--- src/rtl/guess_entry.sv ---
// guess_entry: player-side guess assembler feeding the grader.
// Collects one shape per slot into Guess, raises GradeIt on Submit and
// clears itself once the grader returns GuessReady.
// Optional feature macro: GUESS_DUP_CHECK_EN rejects a load whose shape
// already sits in another filled slot.
module guess_entry #(
  parameter int unsigned NUM_SLOTS = 4,
  parameter int unsigned SHAPE_W   = 3,
  parameter int unsigned MAX_SHAPE = 5,
  localparam int unsigned GUESS_W  = NUM_SLOTS * SHAPE_W
) (
  input  logic                 CLOCK_50,
  input  logic                 reset,
  input  logic                 StartGame,
  input  logic [SHAPE_W-1:0]   GuessShape,
  input  logic [1:0]           GuessLocation,
  input  logic                 LoadGuess,
  input  logic                 Submit,
  input  logic                 GuessReady,
  output logic [GUESS_W-1:0]   Guess,
  output logic                 GradeIt,
  output logic [NUM_SLOTS-1:0] slotsFilled,
  output logic                 busy,
  output logic                 EntryError
);

  // One extra bit so out-of-range slot indices are representable.
  localparam int unsigned LOC_W = $clog2(NUM_SLOTS) + 1;

  typedef enum logic [1:0] {IDLE, ENTER, GRADE} entryState;

  entryState            state;
  entryState            nextState;
  logic [LOC_W-1:0]     locExt;
  logic                 locOk;
  logic                 shapeOk;
  logic                 dupHit;
  logic                 loadOk;
  logic                 allFilled;
  logic [GUESS_W-1:0]   guessNext;
  logic [NUM_SLOTS-1:0] filledNext;
  logic                 errNext;

  assign locExt    = LOC_W'(GuessLocation);
  assign locOk     = locExt < LOC_W'(NUM_SLOTS);
  assign shapeOk   = GuessShape <= SHAPE_W'(MAX_SHAPE);
  assign allFilled = &slotsFilled;
  assign loadOk    = locOk && shapeOk && !dupHit;

`ifdef GUESS_DUP_CHECK_EN
  // Flag a shape already present in a different filled slot.
  always_comb begin
    dupHit = 1'b0;
    for (int i = 0; i < int'(NUM_SLOTS); i++) begin
      if (slotsFilled[i] && (LOC_W'(i) != locExt) &&
          (Guess[SHAPE_W*i +: SHAPE_W] == GuessShape)) begin
        dupHit = 1'b1;
      end
    end
  end
`else
  assign dupHit = 1'b0;
`endif

  // State register.
  always_ff @(posedge CLOCK_50) begin
    if (!reset) begin
      state <= IDLE;
    end else begin
      state <= nextState;
    end
  end

  // Next-state logic; StartGame low wins over everything but reset.
  always_comb begin
    nextState = state;
    if (!StartGame) begin
      nextState = IDLE;
    end else begin
      case (state)
        IDLE:    nextState = ENTER;
        ENTER:   if (!LoadGuess && Submit && allFilled) nextState = GRADE;
        GRADE:   if (GuessReady) nextState = ENTER;
        default: nextState = IDLE;
      endcase
    end
  end

  // Next values of the guess word, slot flags and error pulse.
  always_comb begin
    guessNext  = Guess;
    filledNext = slotsFilled;
    errNext    = 1'b0;
    if (!StartGame) begin
      guessNext  = '0;
      filledNext = '0;
    end else begin
      case (state)
        ENTER: begin
          if (LoadGuess) begin
            if (loadOk) begin
              for (int i = 0; i < int'(NUM_SLOTS); i++) begin
                if (LOC_W'(i) == locExt) begin
                  guessNext[SHAPE_W*i +: SHAPE_W] = GuessShape;
                  filledNext[i]                   = 1'b1;
                end
              end
            end else begin
              errNext = 1'b1;
            end
          end else if (Submit && !allFilled) begin
            errNext = 1'b1;
          end
        end
        GRADE: begin
          if (GuessReady) begin
            guessNext  = '0;
            filledNext = '0;
          end
        end
        default: ;
      endcase
    end
  end

  // Registered outputs; GradeIt and busy mirror the GRADE state.
  always_ff @(posedge CLOCK_50) begin
    if (!reset) begin
      Guess       <= '0;
      slotsFilled <= '0;
      GradeIt     <= 1'b0;
      busy        <= 1'b0;
      EntryError  <= 1'b0;
    end else begin
      Guess       <= guessNext;
      slotsFilled <= filledNext;
      GradeIt     <= (nextState == GRADE);
      busy        <= (nextState == GRADE);
      EntryError  <= errNext;
    end
  end

endmodule

--- config.mk ---
export PLATFORM = ihp-sg13g2
export DESIGN_NAME = guess_entry
export DESIGN_NICKNAME = d
export VERILOG_FILES = /design/src/rtl/guess_entry.sv
export SDC_FILE = /design/constraint.sdc
export NUM_CORES = 1
export LEC_CHECK = 0
export ABC_AREA = 0
export BUFFER_PORTS_ARGS = -buffer_cell sg13g2_buf_4
export CORE_AREA = 22 22 97 100
export CTS_BUF_LIST = sg13g2_buf_2 sg13g2_buf_4 sg13g2_buf_8
export DETAILED_ROUTE_END_ITERATION = 12
export DIE_AREA = 0 0 119 122
export PLACE_DENSITY_LB_ADDON = 0.05
export SYNTH_ARGS = -nofsm -noshare
export SYNTH_HDL_FRONTEND = slang
export SYNTH_SLANG_ARGS = --single-unit
--- constraint.sdc ---
create_clock -name CLOCK_50 -period 1.25 [get_ports CLOCK_50]
set_input_delay 0 -clock CLOCK_50 [delete_from_list [all_inputs] [get_ports CLOCK_50]]
set_output_delay 0 -clock CLOCK_50 [all_outputs]
set_load 0.03 [all_outputs]
# ---- Word level (Yosys, flattened, before mapping)
# Cells that the tools add are included.
dict set report word_totals {
  inputBits 11
  regBits 20
  elab_cells 65
  output_inout_bits 19
}
dict set report op_classes {
  magnitude_cmp 2
  n_mux 23
  n_eq_ne 13
  reduce_logical 16
}
# cell n
set ops {}
lappend ops {{2-to-1 mux 12 bit} 3}
lappend ops {{one-hot mux 12 bit (2 select lines)} 1}
lappend ops {{AND reduction 5 bit} 4}
lappend ops {{!= test 2 bit, second input constant} 7}
lappend ops {{2-to-1 mux 3 bit} 4}
lappend ops {{2-to-1 mux 4 bit} 3}
lappend ops {{one-hot mux 4 bit (2 select lines)} 1}
lappend ops {{2-to-1 mux 1 bit} 7}
lappend ops {{2-to-1 mux 2 bit} 3}
lappend ops {{one-hot mux 2 bit (3 select lines)} 1}
lappend ops {{equality test 2 bit, first input constant} 2}
lappend ops {{equality test 2 bit, second input constant} 2}
lappend ops {{logical AND 1 bit} 4}
lappend ops {{AND reduction 4 bit} 1}
lappend ops {{less-or-equal comparator 3 bit, second input constant} 1}
lappend ops {{zero test 3 bit} 1}
lappend ops {{less-than comparator 2 x 3 -> 1 bit, second input constant} 1}
lappend ops {{AND reduction 3 bit} 1}
lappend ops {{equality test 1 x 2 -> 1 bit, first input constant} 1}
lappend ops {{equality test 2 x 1 -> 1 bit, second input constant} 1}
lappend ops {{zero test 1 bit} 2}
lappend ops {{zero test 2 bit} 1}
lappend ops {{AND reduction 2 bit} 1}
lappend ops {{nonzero test 2 bit} 1}

# ---- Longest topological paths before layout
# Gate-level depths: netlist of run 1.
dict set report depth {
  word_depth 7
  ltp_mapped 6
  depth_no_buf 4
}

# ---- Worst setup path after synthesis of run 1
# No wires, ideal clock.
dict set report synth_path {
  kind {register to register}
  start {register state[1]}
  end {register Guess[5]}
  arrival_ns 0.891
  slack_ns 0.233
  setup_ns 0.127
  stages_incl_launch_ff 6
  synth_period_minus_slack_ns 1.017
  cell_sequence {dfrbpq_1 > nor2b_2 > buf_8 > nand4_1 > a221oi_1 > o21ai_1}
}
dict set report synth_via {
  elab_chain_len 3
  word_cells_on_any_way 9
  cone_classes {eq/ne (6); mux (1); reduce/logical (2)}
}
# item line
set synth_rtl {}
lappend synth_rtl {{from (decl)} 32} ;# entryState state;
lappend synth_rtl {{from (signal assigned)} 70} ;# state <= nextState;
lappend synth_rtl {{equality test 2 x 1 -> 1 bit / equality test 2 bit (equally long branches)} 98} ;# case (state)
lappend synth_rtl {{!= test 2 bit (no line) / nonzero test 2 bit (equally long branches)} --}
lappend synth_rtl {{AND reduction 5 bit (no line)} --}
lappend synth_rtl {{to (signal assigned)} 135} ;# Guess <= guessNext;
lappend synth_rtl {{to (decl)} 20} ;# output logic [GUESS_W-1:0] Guess,
# Parallel ways exist; a longest one is shown, timed or not.
# A chain may end at the register's enable or synchronous reset.

# ---- Final worst setup path of run 1
dict set report layout_path {
  start {register state[0]}
  end {register Guess[0]}
}
# Same word-level chain as after synthesis.

==> impl_metrics.yaml, run 1 <==
power:
  pwr-share-seq_pct: 69.8
  p_sw_uw: 179.6
  leakage_nw: 206.5
  power_density_nw_per_um2: 470.0
  netSwitchingFraction_pct: 15.11
  p_int_mw: 1.009
  p_total_mw: 1.189
  clkPwrFrac_pct: 23.7
  combPwrFrac_pct: 6.6
  ir_drop_mv: 3.086
yosys:
  ys_types: 22
  syn_area_um2: 1914
  yosysWarnings: 1
  synthTopCellsByArea: "dfrbpq_1 (49%), nand2_1 (7.2%), o21ai_1 (6.6%)"
  syn_inst: 123
  synth_top_area_share_pct: 48.63
  yosys_register_bits: 19
  synth_top_area_cell: "dfrbpq_1"
  syn_avg_cell_area_um2: 15.56
  seq_area_frac_synth_pct: 48.63
sta:
  hold_violations: 0
  hold_slack_ns: 0.01219
  relSlewSlack_pct: 87.24
  rsz0062_at_grt: "yes"
  worstMarginPinSlew_ns: 0.3201
  skew_ns: 0.004376
  drv_fanout: 0
  fmax_mhz: 888.3
  drv_slew: 0
  setup_violations: 0
  fin_crit_sh_pct: 90.06
  setup_tns_ns: 0
  period_needed_ns: 1.126
critical_path:
  regToRegStartpoint: "state[0]"
  path_max_fanout: 8
  worstSetupPathType: "register to register"
  r2r-end: "Guess[0]"
  r2r_slack_ns: 0.12
  end_kind: "register"
  critical_path_required_ns: 1.32
  crit_path_end: "Guess[0]"
  ff2ff_path_depth: 4
  cp-start-kind: "register"
  cp-startpoint: "state[0]"
  critPathArrivalTime_ns: 1.19
route:
  wl_mm: 3.948
  avgRoutedWirePerCell_um: 22.43
  drt-pass1-iter-count: 4
  viasPerCell: 5.330
  vias: 938
  dr.first_iter.drc_count: 27
  drc: 0
  antenna_left: 0
final_layout:
  drive_above_1_share_pct: 21.59
  finish.instance_area_um2: 2529
  layout_common_cells: "buf_4 (34), dfrbpq_1 (19), tiehi (19), nand2_1 (19), o21ai_1 (14)"
  nNetsFinal: 188
  num-fill-cells: 362
  syn_to_final_growth_pct: 32.13
  fin_cells: 176
  diodes: 0
  final_common_cell: "buf_4"
clocking:
  cts_sinks: 19
  postCtsSetupRepairBufs: 0
  cts_root_buf: "buf_4"
  clk_latency_ns: 0.19
  path_clk_slew_ns: 0.04
  cts_max_level: 2
  cts_tree: "built"
  cts_made_buffers: 5
  cts_buffer_depth: 2
floorplan:
  die_w_um: 119
  core_area_um2: 5661
  chipHeight_um: 122
  start_util_pct: 33.81
  ioPinCount: 30
  rows: 20
  tap_cells: 0
  die-area_um2: 14520
grt:
  antenna_found_initial: 0
  grt_max_degree: 9
  grt_usage_pct: 4.093
  grt_pass1_vias: 1026
  grt.overflow.total: 0
  grt_pass1_wl_mm: 6.350
placed_design:
  dp.cells: 169
  place_hpwl_mm: 3.324
  port_buffers: 29
  gp_congestion: 0.4999
  placed_area_um2: 2428
hold_path:
  hp-class: "primary input to register"
run:
  maxCapViolCount: 0
outcome:
  status: "finished, final reports clean"
cell type report:
| class | count | area, um2 | share of cell area, % |
|---|---|---|---|
| Inverter | 8 | 43.55 | 1.722 |
| Clock inverter | 1 | 5.443 | 0.2152 |
| Tie cell | 19 | 137.9 | 5.452 |
| Multi-Input combinational cell | 89 | 865.5 | 34.22 |
| Timing Repair Buffer | 35 | 473.6 | 18.72 |
| Sequential cell | 19 | 930.8 | 36.80 |
| Clock buffer | 5 | 72.58 | 2.869 |
registers in the layout, indices dropped and copies added (netlist names):
| name | cells |
|---|---|
| EntryError | 1 |
| slotsFilled | 4 |
| state | 2 |
| Guess | 12 |
critical path, cell delays in order (launching register included):
cell      delay, ns
dfrbpq_1       0.26
nand3b_1       0.21
nor3_1         0.31
nand4_1        0.17
nand3_1        0.05
timing repair:
item / CTS / global route
endpoints found under the hold margin: 1 / 0
hold buffers: 1 / 0
setup endpoints to repair: 0 / 1
gates resized for setup: 0 / 1
stage by stage:
step / utilization, % / setup WS (ns)
finish: 44.68 / 0.1243
global route: 44.68 / -0.001954
CTS: 44.55 / 0.1278
detailed placement: 42.88 / 0.1450
global placement: 42.88 / 0.1626
floorplan: - / 0.2327
metal layers:
layer	track usage [%]	wire length, um	up-vias
Metal1	-	-	542
Metal2	10.23	2146	379
Metal3	6.531	1696	17
Metal4	0.1710	105	0
Metal5	0	0	-
synth_stat cells:
| library cell | count |
|---|---|
| a21oi_1 | 5 |
| a221oi_1 | 4 |
| a22oi_1 | 2 |
| and2_1 | 3 |
| and4_1 | 2 |
| buf_1 | 3 |
| buf_4 | 2 |
| buf_8 | 1 |
| dfrbpq_1 | 19 |
| inv_1 | 8 |
| nand2_1 | 19 |
| nand2b_1 | 1 |
| nand2b_2 | 1 |
| nand3_1 | 8 |
| nand3b_1 | 8 |
| nand4_1 | 9 |
| nor2_1 | 5 |
| nor2b_1 | 1 |
| nor2b_2 | 2 |
| nor3_1 | 5 |
| o21ai_1 | 14 |
| tiehi | 1 |
worst min path at each step:
| stage | from | endpoint | slack [ns] | cells past startpoint |
|---|---|---|---|---|
| 6_report | StartGame | state[0] | 0.01 | 3 |
| 5_1_grt | StartGame | state[0] | 0.01 | 3 |
| 4_1_cts | StartGame | state[0] | 0.003 | 3 |
| 3_5_place_dp | GuessReady | state[0] | 0.20 | 3 |
| 3_3_place_gp | GuessReady | state[0] | 0.20 | 3 |
| 2_1_floorplan | StartGame | state[0] | 0.11 | 2 |
power groups by stage:
stage	combinational (mW)	clock (mW)	sequential, mW
floorplan	0.0434	0	0.841
global placement	0.0744	0	0.839
detailed placement	0.0748	0	0.839
CTS	0.0771	0.296	0.829
global route	0.0864	0.317	0.829
finish	0.0780	0.281	0.830
cell families after synthesis:
logic type	synth area share [%]
simple gates	31.66
compound gates	13.17
flops	48.63
buf+inv	6.161
other cells	0.3792
No activity file was read; power rests on OpenSTA's default activity.
==> inputs of run 2 (changes only) <==
--- a/config.mk
+++ b/config.mk
@@ -8,8 +8,8 @@
 export ABC_AREA = 0
 export BUFFER_PORTS_ARGS = -buffer_cell sg13g2_buf_4
-export CORE_AREA = 22 22 97 100
+export CORE_AREA = 18 18 93 96
 export CTS_BUF_LIST = sg13g2_buf_2 sg13g2_buf_4 sg13g2_buf_8
 export DETAILED_ROUTE_END_ITERATION = 12
-export DIE_AREA = 0 0 119 122
+export DIE_AREA = 0 0 111 114
 export PLACE_DENSITY_LB_ADDON = 0.05
 export SYNTH_ARGS = -nofsm -noshare
==> constraint.sdc (replaced) <==
create_clock -name CLOCK_50 -period 1.25 [get_ports CLOCK_50]
set_input_delay 0 -clock CLOCK_50 [delete_from_list [all_inputs] [get_ports CLOCK_50]]
set_output_delay 0 -clock CLOCK_50 [all_outputs]
set_load 0.02 [all_outputs]
==> run 2 against run 1 <==
Routed wire length is 0.35% higher. Sequential cell count stayed put. Global-route usage is 0.64 points higher. Total power is 0.17% higher. Die area is 13% lower. Maximum frequency is 2.2% lower. Combinational power is 0.8% lower. Count of clock-buffer cells in the layout stayed put. Register-to-register slack worse by 0.03 ns. Sequential power hardly changed. Critical path type unchanged.
==> impl_metrics.yaml, run 2 (synthesis results as in run 1) <==
placed_design:
  port_buffers: 29
  place_hpwl_mm: 3.290
  placed_area_um2: 2449
  dp_slack_ns: 0.1219
  gp_congestion: 0.4901
critical_path:
  slowest_delay_ns: 0.26
  crit_buf_inv: 0
  path_cells: "nor2b_2, nand4_1, a221oi_1, o21ai_1"
  worstSetupPathType: "register to register"
  critical_path_required_ns: 1.31
  path_max_fanout: 8
  critPathArrivalTime_ns: 1.21
  end_kind: "register"
  cpMaxStageDelayCell: "dfrbpq_1"
  critical_path.top_delay_family: "simple AND/OR/NAND/NOR gates"
  cp-start-kind: "register"
final_layout:
  drive_above_1_share_pct: 20.56
  top_register: "Guess"
  finish.instance_area_um2: 2551
  top_regs: "Guess (12), slotsFilled (4), state (2)"
  diodes: 0
  final_common_cell: "buf_4"
  syn_to_final_growth_pct: 33.27
  nNetsFinal: 192
  largest_register_ffs: 12
  layout_common_cells: "buf_4 (34), dfrbpq_1 (19), tiehi (19), nand2_1 (19), o21ai_1 (14)"
floorplan:
  ioPinCount: 30
  rows: 20
  tap_cells: 0
  die-area_um2: 12650
  core_area_um2: 5625
  start_util_pct: 34.03
  die_w_um: 111
  chipHeight_um: 114
sta:
  fin_crit_sh_pct: 92.10
  hold_violations: 0
  worstMarginPinSlew_ns: 0.3173
  fmax_mhz: 868.6
  fin_ws_ns: 0.09876
  setup_tns_ns: 0
  setup_violations: 0
  drv_fanout: 0
  rsz0062_at_grt: "yes"
  relSlewSlack_pct: 87.35
  skew_ns: 0.002904
  period_needed_ns: 1.151
  drv_slew: 0
route:
  drt-pass1-iter-count: 4
  drc: 0
  viasPerCell: 5.561
  dr.first_iter.drc_count: 91
  vias: 1001
  wl_mm: 3.962
  avgRoutedWirePerCell_um: 22.01
  antenna_left: 0
power:
  power_density_nw_per_um2: 466.8
  p_sw_uw: 180.9
  leakage_nw: 202.1
  netSwitchingFraction_pct: 15.19
  ir_drop_mv: 7.022
  pwr-share-seq_pct: 69.7
  p_int_mw: 1.010
  combPwrFrac_pct: 6.5
  clkPwrFrac_pct: 23.8
grt:
  grt_use_metal2_pct: 11.91
  grt_max_degree: 9
  grt_usage_pct: 4.729
  grt_pass1_vias: 1031
  antenna_found_initial: 0
  grt.overflow.total: 0
  grt_pass1_wl_mm: 6.422
  top_usage_layer: "Metal2"
  metal3_usage_pct: 7.620
  metal4_usage_pct: 0
clocking:
  cts_tree: "built"
  clk_latency_ns: 0.19
  path_clk_slew_ns: 0.04
  cts-resized-gates: 0
  cts_max_level: 2
  cts_buffer_depth: 2
  cts_sinks: 19
  cts_made_buffers: 5
  cts_root_buf: "buf_4"
hold_path:
  hp-class: "primary input to register"
outcome:
  status: "finished, final reports clean"
run:
  maxCapViolCount: 0
run 2: changes by cell type in the layout (fill, tap and decap cells not counted), sizes merged:
cell,before,now
buf,39,43
run 2: worst register-to-register path: cells and delay by family (launching register included):
kind	cells	stage delay (ns)
AOI/OAI and AO/OA	2	0.35
DFF	1	0.26
and+or+nand+nor	2	0.42
run 2: power by group through the flow:
stage	clock, mW	sequential, mW	combinational (mW)
floorplan	0	0.840	0.0434
global placement	0	0.839	0.0743
detailed placement	0	0.839	0.0745
CTS	0.297	0.829	0.0765
global route	0.322	0.829	0.0870
finish	0.284	0.830	0.0774
run 2: layout make-up:
| class | instances | area, um2 |
|---|---|---|
| clock inverters | 1 | 5.443 |
| inverters | 8 | 43.55 |
| clock buffers | 5 | 72.58 |
| tie cells | 19 | 137.9 |
| multi-input cells | 89 | 858.2 |
| repair buffers | 39 | 502.6 |
| fillers | 355 | 3074 |
| flip-flops and latches | 19 | 930.8 |
run 2: worst paths after layout:
path	cells after the start	slack, ns	startpoint	to
setup / recovery	4	0.1	state[0]	Guess[5]
hold / removal	3	0.009	StartGame	state[1]
setup reg to reg	4	0.1	state[0]	Guess[5]
hold reg to reg	2	0.30	Guess[2]	Guess[2]
run 2: metal layers:
layer   vias up  wire [um]
Metal4        3         57
Metal2      420       2175
Metal1      553          -
Metal5        -          9
Metal3       25       1720
run 2: what timing repair did:
item	4_1_cts	5_1_grt
hold endpoints to repair	1	0
setup endpoints to repair	0	2
hold buffers	1	0
setup buffers	0	1
run 2: metrics by stage:
step,util [%],hold WS [ns],total power [mW],cells
global placement,43.55,0.2052,0.9133,172
floorplan,-,0.1059,0.8836,141
global route,45.35,0.02907,1.237,180
CTS,45.23,0.008286,1.203,179
detailed placement,43.55,0.1984,0.9136,172
finish,45.35,0.009484,1.191,180
==> inputs of run 3 (changes only) <==
SETUP_SLACK_MARGIN = 0.3   (was default)
clock period = 1.5 ns   (was 1.25 ns; I/O delays follow)
==> run 3 against run 2 <==
Total power fell by 16%. Combinational power is 12% lower. Register-to-register slack improved by 0.26 ns. Clock power shrank 15%. Global-route usage hardly changed. Sequential cell count unchanged. Final cell count rose by 1.7%. Die area stayed put. Critical endpoint unchanged. Largest cell class unchanged.
==> impl_metrics.yaml, run 3 (synthesis results as in run 1) <==
outcome:
  status: "finished, final reports clean"
floorplan:
  die_w_um: 111
  core_area_um2: 5625
  die-area_um2: 12650
  rows: 20
  ioPinCount: 30
  chipHeight_um: 114
  start_util_pct: 34.03
  tap_cells: 0
sta:
  skew_ns: 0.002981
  hold_violations: 0
  fin_crit_sh_pct: 76.23
  fmax_mhz: 874.6
  rsz0062_at_grt: "yes"
  relSlewSlack_pct: 86.70
  setup_tns_ns: 0
  setup_violations: 0
  drv_slew: 0
  hold_slack_ns: 0.01908
  period_needed_ns: 1.143
  drv_fanout: 0
  worstMarginPinSlew_ns: 0.3334
final_layout:
  final-seq-area_um2: 932.6
  finish.instance_area_um2: 2582
  top_regs: "Guess (12), slotsFilled (4), state (2)"
  multi_input_area_um2: 858.2
  diodes: 0
  nNetsFinal: 195
  final_common_cell: "buf_4"
  top_register: "Guess"
  layout_common_cells: "buf_4 (35), tiehi (19), nand2_1 (19), dfrbpq_1 (18), o21ai_1 (14)"
  syn_to_final_growth_pct: 34.88
  largest_register_ffs: 12
  drive_above_1_share_pct: 21.31
  fin_cells: 183
  num-fill-cells: 380
clocking:
  cts_max_level: 2
  cts_buffer_depth: 2
  cts_tree: "built"
  cts_sinks: 19
  path_clk_slew_ns: 0.04
  clk_latency_ns: 0.19
  cts_root_buf: "buf_4"
  cts_made_buffers: 5
critical_path:
  critPathArrivalTime_ns: 1.21
  r2r_slack_ns: 0.36
  crit_path_end: "Guess[5]"
  ff2ff_path_depth: 5
  critical_path_required_ns: 1.57
  r2r-end: "Guess[5]"
  worstSetupPathType: "register to register"
  path_max_fanout: 8
  cp-start-kind: "register"
  cp-startpoint: "state[0]"
  regToRegStartpoint: "state[0]"
  end_kind: "register"
power:
  power_density_nw_per_um2: 387.7
  leakage_nw: 196.7
  p_total_mw: 1.001
  ir_drop_mv: 3.185
placed_design:
  gp_congestion: 0.5007
  dp.cells: 170
  place_hpwl_mm: 3.227
  port_buffers: 29
  placed_area_um2: 2435
grt:
  grt_usage_pct: 4.704
  grt_pass1_vias: 999
  grt_max_degree: 9
  grt_pass1_wl_mm: 6.307
  grt.overflow.total: 0
  antenna_found_initial: 0
route:
  vias: 1045
  drt-pass1-iter-count: 4
  wl_mm: 4.093
  avgRoutedWirePerCell_um: 22.37
  drc: 0
  dr.first_iter.drc_count: 107
  viasPerCell: 5.710
  antenna_left: 0
hold_path:
  hp-class: "primary input to register"
run:
  maxCapViolCount: 0
[run 3: changes by cell type in the layout (fill, tap and decap cells not counted), sizes merged]
cell and delta:
buf +3
[run 3: worst min-delay path by stage]
| stage | start | end | slack [ns] | cells past startpoint |
|---|---|---|---|---|
| 2_1_floorplan | StartGame | state[0] | 0.11 | 2 |
| 3_3_place_gp | GuessReady | state[0] | 0.20 | 3 |
| 3_5_place_dp | GuessReady | state[0] | 0.20 | 3 |
| 4_1_cts | StartGame | state[0] | 0.006 | 3 |
| 5_1_grt | StartGame | state[0] | 0.01 | 3 |
| 6_report | StartGame | state[0] | 0.02 | 3 |
[run 3: worst max-delay path, stage by stage, from the launching register on]
cell and delay, ns:
dfrbpq_2 0.23, nor2b_2 0.18, buf_1 0.10, nand4_1 0.18, a221oi_1 0.23, o21ai_1 0.10
[run 3: stage by stage]
| step | setup WS [ns] | utilization [%] |
|---|---|---|
| final | 0.3566 | 45.90 |
| after global routing | 0.2552 | 45.90 |
| after CTS | 0.3043 | 44.97 |
| after global placement | 0.3640 | 43.29 |
| after detailed placement | 0.3129 | 43.29 |
| after floorplan | 0.4953 | - |
[run 3: repair_timing]
action	CTS	global route
setup buffers	0	6
setup endpoints to repair	0	14
endpoints found under the hold margin	1	0
hold buffers	1	0
gates resized for setup	0	1
[run 3: per-layer routing]
metal | track usage (%) | vias up | wire [um]
Metal5 | 0 | - | 0
Metal4 | 0 | 0 | 98
Metal3 | 7.478 | 26 | 1854
Metal2 | 11.99 | 463 | 2139
Metal1 | - | 556 | -
[run 3: report_power, final]
| part | total (mW) | switching, mW | internal, mW |
|---|---|---|---|
| clock | 0.241 | 0.117 | 0.124 |
| sequential | 0.692 | 0.00262 | 0.689 |
| combinational | 0.0682 | 0.0381 | 0.0301 |
[run 3: cell type report]
type                            count  share of cell area (%)
Tie cell                           19                   5.341
Inverter                            8                   1.687
Clock buffer                        5                   2.811
Clock inverter                      1                  0.2108
Sequential cell                    19                   36.12
Timing Repair Buffer               42                   20.59
Multi-Input combinational cell     89                   33.24
